==> src/rtl/mem_arbiter_if.sv <==
// Bus bundle between the 6502 core, the DMA/test-loader requester and the shared memory port.
// The arbiter connects through the slave modport; requesters and memory use the master modport.
interface mem_arbiter_if #(
    parameter int ADDR_W = 16,
    parameter int DATA_W = 8
);
    logic              cpu_req;
    logic              cpu_we;
    logic [ADDR_W-1:0] cpu_addr;
    logic [DATA_W-1:0] cpu_wdata;
    logic              cpu_rdy;
    logic              cpu_rvalid;
    logic [DATA_W-1:0] cpu_rdata;

    logic              dma_req;
    logic              dma_we;
    logic [ADDR_W-1:0] dma_addr;
    logic [DATA_W-1:0] dma_wdata;
    logic              dma_lock;
    logic              dma_gnt;
    logic              dma_rvalid;
    logic [DATA_W-1:0] dma_rdata;

    logic              mem_en;
    logic              mem_we;
    logic [ADDR_W-1:0] mem_addr;
    logic [DATA_W-1:0] mem_wdata;
    logic [DATA_W-1:0] mem_rdata;
    logic              owner;

    modport slave (
        input  cpu_req, cpu_we, cpu_addr, cpu_wdata,
        output cpu_rdy, cpu_rvalid, cpu_rdata,
        input  dma_req, dma_we, dma_addr, dma_wdata, dma_lock,
        output dma_gnt, dma_rvalid, dma_rdata,
        output mem_en, mem_we, mem_addr, mem_wdata, owner,
        input  mem_rdata
    );

    modport master (
        output cpu_req, cpu_we, cpu_addr, cpu_wdata,
        input  cpu_rdy, cpu_rvalid, cpu_rdata,
        output dma_req, dma_we, dma_addr, dma_wdata, dma_lock,
        input  dma_gnt, dma_rvalid, dma_rdata,
        input  mem_en, mem_we, mem_addr, mem_wdata, owner,
        output mem_rdata
    );
endinterface

==> src/rtl/mem_arbiter.sv <==
// CPU/DMA arbiter for the shared memory port: CPU priority, bounded DMA starvation,
// lockable DMA bursts and a one-cycle read-return path steered back to the issuing side.
module mem_arbiter #(
    parameter int ADDR_W   = 16,
    parameter int DATA_W   = 8,
    parameter int MAX_WAIT = 4,
    parameter int CNT_W    = 3
) (
    input logic         ph1,
    input logic         reset,
    mem_arbiter_if.slave bus
);
    localparam logic [0:0] CPU_PRI  = 1'b0;
    localparam logic [0:0] DMA_LOCK = 1'b1;

    logic [0:0]       state_reg, state_next;
    logic [CNT_W-1:0] wait_cnt_reg, wait_cnt_next;
    logic             rd_pend_reg, rd_pend_next;
    logic             rd_owner_reg, rd_owner_next;
    logic             post_rst_reg;

    logic              blocked;
    logic              at_limit;
    logic              dma_win;
    logic              issue_en, issue_we, issue_owner, issue_gnt;
    logic [ADDR_W-1:0] issue_addr;
    logic [DATA_W-1:0] issue_wdata;
    logic              cpu_rvalid_c, dma_rvalid_c;

    // Reset and the cycle following it are quiet: no issue, no read return, CPU not stalled.
    assign blocked  = reset | post_rst_reg;
    assign at_limit = (wait_cnt_reg == CNT_W'(MAX_WAIT));

    always_comb begin
        dma_win = 1'b0;
        if (!blocked) begin
            if (state_reg == DMA_LOCK)
                dma_win = 1'b1;
            else
                dma_win = bus.dma_req & (~bus.cpu_req | at_limit);
        end
    end

    always_comb begin
        issue_en    = 1'b0;
        issue_we    = 1'b0;
        issue_owner = 1'b0;
        issue_gnt   = 1'b0;
        issue_addr  = {ADDR_W{1'b0}};
        issue_wdata = {DATA_W{1'b0}};
        if (!blocked) begin
            if (dma_win & bus.dma_req) begin
                issue_en    = 1'b1;
                issue_we    = bus.dma_we;
                issue_owner = 1'b1;
                issue_gnt   = 1'b1;
                issue_addr  = bus.dma_addr;
                issue_wdata = bus.dma_wdata;
            end else if (~dma_win & bus.cpu_req) begin
                issue_en    = 1'b1;
                issue_we    = bus.cpu_we;
                issue_addr  = bus.cpu_addr;
                issue_wdata = bus.cpu_wdata;
            end
        end
    end

    assign bus.mem_en    = issue_en;
    assign bus.mem_we    = issue_we;
    assign bus.mem_addr  = issue_addr;
    assign bus.mem_wdata = issue_wdata;
    assign bus.owner     = issue_owner;
    assign bus.dma_gnt   = issue_gnt;
    assign bus.cpu_rdy   = ~dma_win;

    // Read data comes straight from memory and is handed only to the side that issued it.
    assign cpu_rvalid_c   = ~blocked & rd_pend_reg & ~rd_owner_reg;
    assign dma_rvalid_c   = ~blocked & rd_pend_reg &  rd_owner_reg;
    assign bus.cpu_rvalid = cpu_rvalid_c;
    assign bus.dma_rvalid = dma_rvalid_c;
    assign bus.cpu_rdata  = cpu_rvalid_c ? bus.mem_rdata : {DATA_W{1'b0}};
    assign bus.dma_rdata  = dma_rvalid_c ? bus.mem_rdata : {DATA_W{1'b0}};

    always_comb begin
        rd_pend_next  = issue_en & ~issue_we;
        rd_owner_next = issue_owner;

        wait_cnt_next = wait_cnt_reg;
        if (~bus.dma_req | issue_gnt)
            wait_cnt_next = {CNT_W{1'b0}};
        else if (!at_limit)
            wait_cnt_next = wait_cnt_reg + CNT_W'(1);

        state_next = state_reg;
        case (state_reg)
            CPU_PRI:  if (issue_gnt & bus.dma_lock) state_next = DMA_LOCK;
            DMA_LOCK: if (~bus.dma_lock)            state_next = CPU_PRI;
            default:  state_next = CPU_PRI;
        endcase
    end

    always_ff @(posedge ph1) begin
        if (reset) begin
            state_reg    <= CPU_PRI;
            wait_cnt_reg <= {CNT_W{1'b0}};
            rd_pend_reg  <= 1'b0;
            rd_owner_reg <= 1'b0;
            post_rst_reg <= 1'b1;
        end else if (post_rst_reg) begin
            state_reg    <= CPU_PRI;
            wait_cnt_reg <= {CNT_W{1'b0}};
            rd_pend_reg  <= 1'b0;
            rd_owner_reg <= 1'b0;
            post_rst_reg <= 1'b0;
        end else begin
            state_reg    <= state_next;
            wait_cnt_reg <= wait_cnt_next;
            rd_pend_reg  <= rd_pend_next;
            rd_owner_reg <= rd_owner_next;
        end
    end
endmodule

==> src/flat_wrapper.sv <==
// flat-port wrapper written by rule: the top's interface ports become plain ports
module mem_arbiter_flat 
#(
    parameter int ADDR_W   = 16,
    parameter int DATA_W   = 8,
    parameter int MAX_WAIT = 4,
    parameter int CNT_W    = 3
)
  (ph1, reset, bus_cpu_req, bus_cpu_we, bus_cpu_addr, bus_cpu_wdata, bus_cpu_rdy, bus_cpu_rvalid, bus_cpu_rdata, bus_dma_req, bus_dma_we, bus_dma_addr, bus_dma_wdata, bus_dma_lock, bus_dma_gnt, bus_dma_rvalid, bus_dma_rdata, bus_mem_en, bus_mem_we, bus_mem_addr, bus_mem_wdata, bus_owner, bus_mem_rdata);
  mem_arbiter_if #(.ADDR_W(ADDR_W), .DATA_W(DATA_W)) bus_i ();
  input logic ph1;
  input logic reset;
  input wire logic [$bits(bus_i.cpu_req)-1:0] bus_cpu_req;
  input wire logic [$bits(bus_i.cpu_we)-1:0] bus_cpu_we;
  input wire logic [$bits(bus_i.cpu_addr)-1:0] bus_cpu_addr;
  input wire logic [$bits(bus_i.cpu_wdata)-1:0] bus_cpu_wdata;
  output wire logic [$bits(bus_i.cpu_rdy)-1:0] bus_cpu_rdy;
  output wire logic [$bits(bus_i.cpu_rvalid)-1:0] bus_cpu_rvalid;
  output wire logic [$bits(bus_i.cpu_rdata)-1:0] bus_cpu_rdata;
  input wire logic [$bits(bus_i.dma_req)-1:0] bus_dma_req;
  input wire logic [$bits(bus_i.dma_we)-1:0] bus_dma_we;
  input wire logic [$bits(bus_i.dma_addr)-1:0] bus_dma_addr;
  input wire logic [$bits(bus_i.dma_wdata)-1:0] bus_dma_wdata;
  input wire logic [$bits(bus_i.dma_lock)-1:0] bus_dma_lock;
  output wire logic [$bits(bus_i.dma_gnt)-1:0] bus_dma_gnt;
  output wire logic [$bits(bus_i.dma_rvalid)-1:0] bus_dma_rvalid;
  output wire logic [$bits(bus_i.dma_rdata)-1:0] bus_dma_rdata;
  output wire logic [$bits(bus_i.mem_en)-1:0] bus_mem_en;
  output wire logic [$bits(bus_i.mem_we)-1:0] bus_mem_we;
  output wire logic [$bits(bus_i.mem_addr)-1:0] bus_mem_addr;
  output wire logic [$bits(bus_i.mem_wdata)-1:0] bus_mem_wdata;
  output wire logic [$bits(bus_i.owner)-1:0] bus_owner;
  input wire logic [$bits(bus_i.mem_rdata)-1:0] bus_mem_rdata;
  assign bus_i.cpu_req = bus_cpu_req;
  assign bus_i.cpu_we = bus_cpu_we;
  assign bus_i.cpu_addr = bus_cpu_addr;
  assign bus_i.cpu_wdata = bus_cpu_wdata;
  assign bus_cpu_rdy = bus_i.cpu_rdy;
  assign bus_cpu_rvalid = bus_i.cpu_rvalid;
  assign bus_cpu_rdata = bus_i.cpu_rdata;
  assign bus_i.dma_req = bus_dma_req;
  assign bus_i.dma_we = bus_dma_we;
  assign bus_i.dma_addr = bus_dma_addr;
  assign bus_i.dma_wdata = bus_dma_wdata;
  assign bus_i.dma_lock = bus_dma_lock;
  assign bus_dma_gnt = bus_i.dma_gnt;
  assign bus_dma_rvalid = bus_i.dma_rvalid;
  assign bus_dma_rdata = bus_i.dma_rdata;
  assign bus_mem_en = bus_i.mem_en;
  assign bus_mem_we = bus_i.mem_we;
  assign bus_mem_addr = bus_i.mem_addr;
  assign bus_mem_wdata = bus_i.mem_wdata;
  assign bus_owner = bus_i.owner;
  assign bus_i.mem_rdata = bus_mem_rdata;
  mem_arbiter #(.ADDR_W(ADDR_W), .DATA_W(DATA_W), .MAX_WAIT(MAX_WAIT), .CNT_W(CNT_W)) u_core (.ph1(ph1), .reset(reset), .bus(bus_i));
endmodule
==> config.mk <==
export PLATFORM = ihp-sg13g2
export DESIGN_NAME = mem_arbiter_flat
export DESIGN_NICKNAME = d
export VERILOG_FILES = /design/src/rtl/mem_arbiter_if.sv /design/src/rtl/mem_arbiter.sv /design/src/flat_wrapper.sv
export SDC_FILE = /design/constraint.sdc
export NUM_CORES = 1
export LEC_CHECK = 0
export BUFFER_PORTS_ARGS = -buffer_cell sg13g2_buf_4
export CAP_MARGIN = 15
export CORE_MARGIN = 20
export CORE_UTILIZATION = 34
export DETAILED_ROUTE_END_ITERATION = 8
export PLACE_DENSITY = 0.75
export SETUP_SLACK_MARGIN = 0.15
export SLEW_MARGIN = 20
export SYNTH_ARGS = -nofsm -noshare
export SYNTH_HDL_FRONTEND = slang
export SYNTH_SLANG_ARGS = --single-unit
export TNS_END_PERCENT = 100
==> constraint.sdc <==
create_clock -name ph1 -period 0.94 [get_ports ph1]
set_clock_uncertainty 0.15 [all_clocks]
set_input_delay 0.141 -clock ph1 [delete_from_list [all_inputs] [get_ports ph1]]
set_output_delay 0.141 -clock ph1 [all_outputs]
set_load 0.03 [all_outputs]
==> impl_metrics.py, run 1 <==
metrics = {
    "synth": {
        "synth_top_cell_area_share_pct": 21.7,
        "yosys.area.top_type": "dfrbpq_1",
        "ys_top_cells_by_area": "dfrbpq_1 22%, a21oi_1 16%, nand3_1 15%",
        "yosys_warnings": 1,
        "avgSynthCellArea_um2": 11.0,
        "synth_cells": 144,
        "syn_area_um2": 1580,
        "synth_cell_types": 24,
        "synth-seq-cells": 7,
        "ys.flop_type": "dfrbpq_1",
        "yosysSeqAreaShare_pct": 21.7,
    },
    "cts": {
        "numCtsBuffers": 3,
        "htreeDepth": 1,
        "cts_hold_buf": 2,
        "cts-root-buf": "buf_2",
        "cts_setup_buffers": 12,
        "clockBufferDepth": 2,
        "post_cts_resized": 79,
        "clkSinkCount": 7,
    },
    "die": {
        "initial_core_util_pct": 36.3,
        "row_count": 17,
        "die_w_um": 108,
        "num_io_pins": 110,
        "die_height_um": 108,
    },
    "place": {
        "post-dp-hpwl_um": 6740,
        "placed_area_um2": 3620,
        "gp_congestion": 0.635,
        "portBuffers": 109,
        "pre_cts_slack_ns": -0.293,
    },
    "outcome": {
        "stop_stage": "4_1_cts",
        "error_line": "[ERROR DPL-0038] Utilization greater than 100%, impossible to legalize",
        "status": "aborted with a tool error",
    },
}
[cells by family after synthesis]
family	share of synthesized area (%)
AOI/OAI and AO/OA	18.2
DFF	21.7
and+or+nand+nor	46.3
buffers and inverters	11.5
other	0.460
xor gates and xnor gates	1.84
[Yosys cell counts, drive strengths merged (2+ instances only)]
cell    instances
nand2          27
nor2b           2
a21oi          28
and2           16
dfrbpq          7
nand2b          3
nor2            6
nand3          26
inv             6
buf            13
[metrics by stage]
| step | hold slack (ns) | instances | util (%) |
|---|---|---|---|
| 2_1_floorplan | 0.0232 | 150 | - |
| 3_3_place_gp | 0.0892 | 282 | 83.3 |
| 3_5_place_dp | 0.0899 | 282 | 83.3 |
==> run 2: changes to the inputs <==
--- a/config.mk
+++ b/config.mk
@@ -7,11 +7,10 @@
 export LEC_CHECK = 0
 export BUFFER_PORTS_ARGS = -buffer_cell sg13g2_buf_4
 export CAP_MARGIN = 15
-export CORE_MARGIN = 20
-export CORE_UTILIZATION = 34
+export CORE_AREA = 20 20 111 114
 export DETAILED_ROUTE_END_ITERATION = 8
-export PLACE_DENSITY = 0.75
-export SETUP_SLACK_MARGIN = 0.15
+export DIE_AREA = 0 0 131 134
+export PLACE_DENSITY_LB_ADDON = 0.15
 export SLEW_MARGIN = 20
 export SYNTH_ARGS = -nofsm -noshare
 export SYNTH_HDL_FRONTEND = slang
==> constraint.sdc (replaced) <==
create_clock -name ph1 -period 1.2 [get_ports ph1]
set_clock_uncertainty 0.15 [all_clocks]
set_input_delay 0.18 -clock ph1 [delete_from_list [all_inputs] [get_ports ph1]]
set_output_delay 0.18 -clock ph1 [all_outputs]
set_load 0.03 [all_outputs]
==> run 2 against run 1 <==
The flow now finishes, with violations (setup timing); synthesized area unchanged; synthesized cell count unchanged.
==> impl_metrics.py, run 2 <==
metrics = {
    "outcome": {
        "status": "complete, but fails checks",
        "violations": "setup timing",
    },
    "global_route": {
        "antenna_found_initial": 0,
        "grt_use_total_pct": 6.03,
        "grt_pass1_vias": 1593,
        "grt_max_degree": 9,
        "grt_pass1_wl_um": 11600,
        "grt_overflow": 0,
    },
    "sta": {
        "layout_setup_ws_ns": -0.194,
        "fin_crit_ns": 1.39,
        "worst_pin_slew_ns": 0.156,
        "finalCritPeriodShare_pct": 116,
        "rsz0062_at_grt": "yes",
        "drv_slew": 0,
        "finalSetupTns_ns": -4.89,
        "drv_fanout": 0,
        "max_slew_margin_pct": 93.8,
        "fmax_mhz": 717,
        "hold_viol_final": 0,
        "setup_viol_count_final": 37,
    },
    "cells_and_area": {
        "most-common-layout-cells": "69 x buf_4, 54 x buf_8, 26 x nand3_1, 25 x a21oi_2, 21 x nand2_2",
        "n_fill_cell": 492,
        "fin_nets": 361,
        "fin_area_um2": 4300,
        "antenna_cells": 0,
        "largest_reg_flops": 3,
        "final_util_pct": 52.3,
        "layout_commonest_cell": "buf_4",
        "layout-drive-gt1-share_pct": 67.7,
        "area_delta_synth_final_pct": 173,
    },
    "pwr": {
        "sw_frac_of_total_pct": 25.8,
        "report.power.total_mw": 0.884,
        "power_switching_mw": 0.228,
        "vdd_drop_max_mv": 1.80,
        "cellLeakagePower_nw": 300,
        "powerDensity_nw_per_um2": 205,
        "clockPowerShare_pct": 17.3,
        "p_int_mw": 0.656,
        "p_comb_share_pct": 46.2,
        "pwr-share-seq_pct": 36.5,
    },
    "place": {
        "placed_area_um2": 3470,
        "portBuffers": 109,
        "gp_congestion": 0.591,
        "post-dp-hpwl_um": 6280,
        "pre_cts_slack_ns": -0.103,
    },
    "synth": {
        "syn_area_um2": 1580,
        "synth_cells": 144,
        "ys_top_cells_by_area": "dfrbpq_1 22%, a21oi_1 16%, nand3_1 15%",
        "yosys.area.top_type": "dfrbpq_1",
        "yosysSeqAreaShare_pct": 21.7,
        "synth_top_cell_area_share_pct": 21.7,
        "yosys_warnings": 1,
        "synth_cell_types": 24,
        "ys.flop_type": "dfrbpq_1",
        "synth-seq-cells": 7,
        "avgSynthCellArea_um2": 11.0,
        "synthTopCellsByCount": "27 x a21oi_1, 27 x nand2_1, 26 x nand3_1, 16 x and2_1",
    },
    "critical_path": {
        "cp_max_fo": 8,
        "reg2reg_slack_ns": -0.03,
        "slowest_delay_ns": 0.19,
        "crit_chain": "nor2b_2 -> a21o_2 -> buf_8 -> nand3_1 -> a21oi_2 -> buf_8",
        "worstSetupPathType": "flip-flop to output pin",
        "critPathTopFamily": "compound AO/OA/AOI/OAI gates",
        "worstPathArrival_ns": 1.06,
        "critPathCaptureType": "output pin",
        "startpoint_type": "flip-flop",
        "crit_top_cell": "buf_8",
        "path_buf_inv": 2,
        "critical_path.slowest_cell": "a21o_2",
        "cp.required_ns": 0.87,
    },
    "die": {
        "die-area_um2": 17600,
        "nWellTaps": 0,
        "initial_core_util_pct": 19.2,
        "row_count": 24,
        "die_height_um": 134,
        "die_w_um": 131,
        "num_io_pins": 110,
        "coreArea_um2": 8230,
    },
    "cts": {
        "cts_tree": "done",
        "numCtsBuffers": 3,
        "clk_latency_ns": 0.16,
        "clockBufferDepth": 2,
        "clkSinkCount": 7,
        "htreeDepth": 1,
        "cts-root-buf": "buf_4",
        "path_clk_slew_ns": 0.04,
    },
    "detailed_routing": {
        "remaining_drc_errors": 0,
        "ant_nets": 0,
        "num_vias": 1384,
        "firstDrtPassIters": 3,
        "vias_per_cell": 4.66,
        "routed_wl_um": 7630,
        "drt_iter0_markers": 61,
        "wl_per_cell_um": 25.7,
    },
    "flow_run": {
        "drv_cap": 0,
    },
    "hold_path": {
        "hp-class": "primary input to flip-flop",
    },
}
-- run 2: cells by family (layout without fill, tap and decap cells) --
kind of cell           Yosys count  in the layout  synth area share, %
XOR/XNOR                         2              2                 1.84
buffers and inverters           19            166                 11.5
flip-flops                       7              7                 21.7
other                            1              7                0.460
AND/OR/NAND/NOR                 85             85                 46.3
AO/OA/AOI/OAI                   30             30                 18.2
-- run 2: final timing paths --
kind	start	to	cells after the start
hold / removal	bus_dma_lock	u_core.state_reg	3
setup / recovery	u_core.wait_cnt_reg[2]	bus_mem_wdata[3]	6
setup reg to reg	u_core.wait_cnt_reg[2]	u_core.wait_cnt_reg[2]	8
hold reg to reg	u_core.wait_cnt_reg[0]	u_core.wait_cnt_reg[0]	2
-- run 2: per-layer routing --
layer   wire length, µm  part of all wire, %  vias to the layer above  track usage [%]
Metal4                0                    0                        0                0
Metal1                -                    -                      784                -
Metal2             4090                   54                      600             14.9
Metal3             3540                   46                        0             9.87
Metal5                0                    0                        -                0
-- run 2: stage by stage --
step	hold WS [ns]	std cells
global route	0.00117	297
CTS	0.00200	297
detailed placement	0.130	278
global placement	0.129	278
finish	0.00721	297
floorplan	0.0622	150
-- run 2: area by class of cell --
cell class                      instances  area, µm²  area share [%]
Clock buffer                            3       43.5            1.01
Clock inverter                          1       5.44           0.127
Inverter                                6       34.5           0.801
Multi-Input combinational cell        117       1300            30.1
Sequential cell                         7        343            7.97
Tie cell                                7       50.8            1.18
Timing Repair Buffer                  156       2530            58.8
-- run 2: worst min-delay path, delay by kind of cell --
family,cells,cell delay [ns]
buffers and inverters,2,0.09
and+or+nand+nor,1,0.03
-- run 2: power by group through the flow --
stage	Combinational (mW)	Clock [mW]	Sequential, mW
after floorplan	0.138	0	0.326
after global placement	0.320	0	0.326
after detailed placement	0.320	0	0.326
after CTS	0.397	0.160	0.322
after global routing	0.435	0.169	0.322
final	0.408	0.153	0.322
-- run 2: what timing repair did --
action	CTS	global route
setup buffers	15	2
gates resized for setup	83	14
pin swaps	68	18
hold buffers	1	0
hold endpoints to repair	1	0
setup endpoints to repair	41	50
(Power assumes the default switching activity.)
==> run 3: changes to the inputs <==
==> constraint.sdc (replaced) <==
create_clock -name ph1 -period 1.5 [get_ports ph1]
set_clock_uncertainty 0.15 [all_clocks]
set_input_delay 0.225 -clock ph1 [delete_from_list [all_inputs] [get_ports ph1]]
set_output_delay 0.225 -clock ph1 [all_outputs]
set_load 0.03 [all_outputs]
==> run 3 against run 2 <==
Core utilization is 10 points lower; critical path depth stayed put; the run now ends clean; sequential cell count stayed put; via count is 3.6% lower; sequential power is 20% lower; critical endpoint is now bus_mem_addr[6]; design area is 19% lower; total power is 28% lower; cell count is 6.1% lower.
==> impl_metrics.py, run 3 (synthesis results as in run 2) <==
metrics = {
    "sta": {
        "hold_viol_final": 0,
        "rsz0062_at_grt": "yes",
        "setup_viol_count_final": 0,
        "max_slew_margin_pct": 92.5,
        "drv_slew": 0,
        "finalSetupTns_ns": 0,
        "finalCritPeriodShare_pct": 99.1,
        "worst_pin_slew_ns": 0.188,
        "fmax_mhz": 673,
        "fin_crit_ns": 1.49,
        "drv_fanout": 0,
    },
    "global_route": {
        "antenna_found_initial": 0,
        "metal3_usage_pct": 8.95,
        "top_usage_layer": "Metal2",
        "grt_overflow": 0,
        "grt_max_degree": 9,
        "metal4_usage_pct": 0,
        "grt_pass1_vias": 1363,
        "grt_use_metal2_pct": 12.7,
        "grt_use_total_pct": 5.30,
        "grt_pass1_wl_um": 10100,
    },
    "cells_and_area": {
        "area_delta_synth_final_pct": 120,
        "most-common-layout-cells": "110 x buf_4, 27 x nand2_1, 26 x nand3_1, 24 x a21oi_1, 17 x buf_1",
        "largest_reg_flops": 3,
        "final_util_pct": 42.2,
        "fin_nets": 343,
        "layout-drive-gt1-share_pct": 47.0,
        "fin_area_um2": 3470,
        "layout_commonest_cell": "buf_4",
        "antenna_cells": 0,
    },
    "cts": {
        "numCtsBuffers": 3,
        "htreeDepth": 1,
        "clk_latency_ns": 0.16,
        "cts_tree": "done",
        "path_clk_slew_ns": 0.03,
        "clkSinkCount": 7,
        "cts-root-buf": "buf_4",
        "clockBufferDepth": 2,
    },
    "detailed_routing": {
        "num_vias": 1334,
        "routed_wl_um": 7010,
        "remaining_drc_errors": 0,
        "wl_per_cell_um": 25.1,
        "ant_nets": 0,
        "firstDrtPassIters": 4,
        "drt_iter0_markers": 80,
        "vias_per_cell": 4.78,
    },
    "die": {
        "die-area_um2": 17600,
        "initial_core_util_pct": 19.2,
        "die_height_um": 134,
        "num_io_pins": 110,
        "nWellTaps": 0,
        "row_count": 24,
        "die_w_um": 131,
        "coreArea_um2": 8230,
    },
    "critical_path": {
        "reg2reg_slack_ns": 0.36,
        "worstPathArrival_ns": 1.11,
        "cp.required_ns": 1.12,
        "critPathCaptureType": "output pin",
        "regToRegStartpoint": "u_core.wait_cnt_reg[2]",
        "worstSetupPathType": "flip-flop to output pin",
        "startpoint_type": "flip-flop",
        "worstRegToRegCells": 6,
        "cp_max_fo": 6,
        "worstReg2RegEnd": "u_core.wait_cnt_reg[1]",
    },
    "pwr": {
        "report.power.total_mw": 0.638,
        "powerDensity_nw_per_um2": 184,
        "vdd_drop_max_mv": 1.76,
        "cellLeakagePower_nw": 328,
    },
    "place": {
        "portBuffers": 109,
        "post-dp-hpwl_um": 6320,
        "gp_congestion": 0.589,
        "placed_area_um2": 3240,
    },
    "outcome": {
        "status": "complete, no violations",
    },
    "hold_path": {
        "whs_endpoint": "u_core.state_reg",
        "hp-class": "primary input to flip-flop",
        "min_path_cells": 3,
        "hp-start": "bus_dma_lock",
    },
    "flow_run": {
        "drv_cap": 0,
    },
}
run 3: cell types whose count changed in the layout (fill, tap and decap cells not counted), sizes merged:
cell,before,now
buf,158,140
run 3: final cells by class:
class / count / area, µm²
clock buffer: 3 / 43.5
clock inverter: 1 / 5.44
fill: 551 / 4760
inverter: 6 / 32.7
multi-input combinational: 117 / 1070
sequential: 7 / 345
tie: 7 / 50.8
timing repair buffer: 138 / 1930
run 3: metal layers:
| layer | up-vias | routed length (µm) |
|---|---|---|
| Metal5 | - | 0 |
| Metal4 | 0 | 52 |
| Metal3 | 10 | 3370 |
| Metal2 | 575 | 3600 |
| Metal1 | 749 | - |
run 3: what timing repair did:
item | CTS | global route
hold buffers | 0 | 1
resized for setup | 7 | 17
hold endpoints to repair | 0 | 1
setup buffers | 2 | 2
setup endpoints to repair | 25 | 25
pin swaps | 1 | 48
run 3: critical path: stages (launching register included):
cell      delay, ns
dfrbpq_2       0.19
nor2b_2        0.12
a21o_2         0.21
buf_8          0.12
nand3_1        0.08
a21oi_1        0.10
buf_4          0.14
run 3: per-stage QoR:
step                setup slack [ns]  instances  hold slack [ns]
floorplan                      0.170        150            0.107
global placement              0.0862        270            0.174
detailed placement            0.0712        270            0.174
CTS                          0.00627        276          0.00294
global route                 -0.0440        279           0.0571
finish                        0.0142        279           0.0569
run 3: worst max-delay path by stage:
| stage | startpoint | endpoint | slack (ns) | depth (start not counted) |
|---|---|---|---|---|
| finish | u_core.wait_cnt_reg[2] | bus_mem_addr[6] | 0.01 | 6 |
| global route | u_core.wait_cnt_reg[2] | bus_mem_addr[5] | -0.04 | 6 |
| CTS | u_core.wait_cnt_reg[2] | bus_mem_addr[6] | 0.006 | 6 |
| detailed placement | u_core.wait_cnt_reg[2] | bus_mem_addr[6] | 0.07 | 6 |
| global placement | u_core.wait_cnt_reg[2] | bus_mem_addr[11] | 0.09 | 6 |
| floorplan | bus_dma_req | bus_owner | 0.17 | 4 |
run 3: power by group:
part | internal (mW) | total (mW) | switching [mW]
logic | 0.150 | 0.258 | 0.108
clock network | 0.0750 | 0.121 | 0.0459
registers | 0.257 | 0.259 | 0.00175
==> run 4: changes to the inputs <==
--- a/config.mk
+++ b/config.mk
@@ -7,6 +7,8 @@
 export LEC_CHECK = 0
 export BUFFER_PORTS_ARGS = -buffer_cell sg13g2_buf_4
 export CAP_MARGIN = 15
+export CELL_PAD_IN_SITES_DETAIL_PLACEMENT = 0
+export CELL_PAD_IN_SITES_GLOBAL_PLACEMENT = 1
 export CORE_AREA = 20 20 111 114
 export DETAILED_ROUTE_END_ITERATION = 8
 export DIE_AREA = 0 0 131 134
==> constraint.sdc (replaced) <==
create_clock -name ph1 -period 1.58 [get_ports ph1]
set_clock_uncertainty 0.15 [all_clocks]
set_input_delay 0.237 -clock ph1 [delete_from_list [all_inputs] [get_ports ph1]]
set_output_delay 0.237 -clock ph1 [all_outputs]
set_load 0.03 [all_outputs]
==> run 4 against run 3 <==
Routed wire length increased by 0.60%; clock power decreased by 6%; sequential share of layout area increased by 0.36 points; cell count decreased by 1.4%; die area unchanged; global-route usage increased by 0.11 points; count of clock-buffer cells in the layout unchanged.
==> impl_metrics.py, run 4 (synthesis results as in run 2) <==
metrics = {
    "critical_path": {
        "cp.required_ns": 1.19,
        "crit_top_cell": "buf_4",
        "worstRegToRegCells": 6,
        "path_buf_inv": 2,
        "critPathTopFamily": "compound AO/OA/AOI/OAI gates",
        "startpoint_type": "flip-flop",
        "worstPathArrival_ns": 1.11,
        "critical_path.startpoint": "u_core.wait_cnt_reg[2]",
        "path_depth": 6,
        "critPathCaptureType": "output pin",
        "reg2reg_slack_ns": 0.40,
        "worstSetupPathType": "flip-flop to output pin",
        "cp_max_fo": 8,
        "crit_end": "bus_mem_wdata[0]",
        "critical_path.slowest_cell": "dfrbpq_1",
        "worstReg2RegEnd": "u_core.wait_cnt_reg[2]",
        "crit_chain": "nor2b_2 -> a21o_2 -> buf_4 -> nand3_1 -> a21oi_1 -> buf_4",
        "slowest_delay_ns": 0.19,
        "regToRegStartpoint": "u_core.wait_cnt_reg[2]",
    },
    "cells_and_area": {
        "area_delta_synth_final_pct": 111,
        "layout_commonest_cell": "buf_4",
        "most-common-layout-cells": "117 x buf_4, 27 x nand2_1, 26 x nand3_1, 26 x a21oi_1, 19 x buf_1",
        "antenna_cells": 0,
        "layout.cells.non_filler": 275,
        "layout-drive-gt1-share_pct": 44.7,
        "largest_reg_flops": 3,
        "fin_nets": 339,
    },
    "pwr": {
        "p_int_mw": 0.444,
        "pwr-share-seq_pct": 41.7,
        "powerDensity_nw_per_um2": 177,
        "clockPowerShare_pct": 19.4,
        "power_switching_mw": 0.144,
        "vdd_drop_max_mv": 1.93,
        "sw_frac_of_total_pct": 24.5,
        "cellLeakagePower_nw": 332,
        "p_comb_share_pct": 38.9,
        "report.power.total_mw": 0.588,
    },
    "sta": {
        "fmax_mhz": 667,
        "drv_slew": 0,
        "fin_crit_ns": 1.50,
        "rsz0062_at_grt": "yes",
        "drv_fanout": 0,
        "max_slew_margin_pct": 90.9,
        "hold_viol_final": 0,
        "finalSetupTns_ns": 0,
        "setup_viol_count_final": 0,
        "finalCritPeriodShare_pct": 94.8,
        "worst_pin_slew_ns": 0.229,
    },
    "die": {
        "nWellTaps": 0,
        "coreArea_um2": 8230,
        "num_io_pins": 110,
        "die_w_um": 131,
        "initial_core_util_pct": 19.2,
        "die_height_um": 134,
        "die-area_um2": 17600,
        "row_count": 24,
    },
    "outcome": {
        "status": "complete, no violations",
    },
    "hold_path": {
        "min_path_cells": 1,
        "hp-class": "primary input to flip-flop",
    },
    "global_route": {
        "metal3_usage_pct": 9.87,
        "metal4_usage_pct": 0,
        "grt_use_total_pct": 5.41,
        "grt_overflow": 0,
        "antenna_found_initial": 0,
        "grt_pass1_vias": 1388,
        "grt_pass1_wl_um": 10300,
        "top_usage_layer": "Metal2",
        "grt_max_degree": 9,
        "grt_use_metal2_pct": 12.0,
    },
    "cts": {
        "cts_hold_buf": 0,
        "htreeDepth": 1,
        "path_clk_slew_ns": 0.03,
        "cts_tree": "done",
        "clkSinkCount": 7,
        "clockBufferDepth": 2,
        "numCtsBuffers": 3,
        "clk_latency_ns": 0.16,
        "cts-root-buf": "buf_4",
    },
    "detailed_routing": {
        "vias_per_cell": 4.79,
        "remaining_drc_errors": 0,
        "wl_per_cell_um": 25.7,
        "num_vias": 1317,
        "routed_wl_um": 7060,
        "ant_nets": 0,
        "drt_iter0_markers": 31,
        "firstDrtPassIters": 3,
    },
    "place": {
        "portBuffers": 109,
        "dp.cells": 265,
        "gp_congestion": 0.608,
        "post-dp-hpwl_um": 6360,
    },
    "flow_run": {
        "drv_cap": 0,
    },
}
==> run 4: area by class of cell <==
type / count / area, µm²
fillers: 561 / 4900
repair buffers: 134 / 1800
inverters: 6 / 32.7
clock buffers: 3 / 43.5
multi-input cells: 117 / 1050
flip-flops and latches: 7 / 343
tie cells: 7 / 50.8
clock inverters: 1 / 5.44
==> run 4: what timing repair did <==
item	CTS	global route
setup buffers	0	6
endpoints found under the setup margin	20	22
resized for setup	1	10
pin swaps	0	1
==> run 4: per-layer routing <==
layer	routed length (µm)	share of wire [%]
Metal5	0	0
Metal4	4	0.057
Metal3	3650	52
Metal2	3400	48
==> run 4: through the flow <==
stage	cell area [µm²]	worst slack [ns]	utilization, %	hold WS, ns
floorplan	1620	0.226	-	0.119
detailed placement	3200	0.116	38.8	0.181
CTS	3250	0.00442	39.5	0.0154
global route	3330	-0.0169	40.5	0.0111
finish	3330	0.0816	40.5	0.0180
global placement	3200	0.122	38.8	0.183
==> run 4: power groups by stage <==
stage | sequential, mW | combinational [mW] | clock (mW)
final | 0.245 | 0.229 | 0.114
after global routing | 0.246 | 0.247 | 0.125
after CTS | 0.245 | 0.223 | 0.117
after detailed placement | 0.248 | 0.223 | 0
after global placement | 0.248 | 0.223 | 0
after floorplan | 0.247 | 0.0929 | 0
==> run 4: worst min path at each step <==
stage                                       from                      to
after floorplan                            reset     u_core.post_rst_reg
after global placement    u_core.wait_cnt_reg[2]  u_core.wait_cnt_reg[2]
after detailed placement  u_core.wait_cnt_reg[0]  u_core.wait_cnt_reg[0]
after CTS                                  reset     u_core.post_rst_reg
after global routing                       reset     u_core.post_rst_reg
final                                      reset     u_core.post_rst_reg
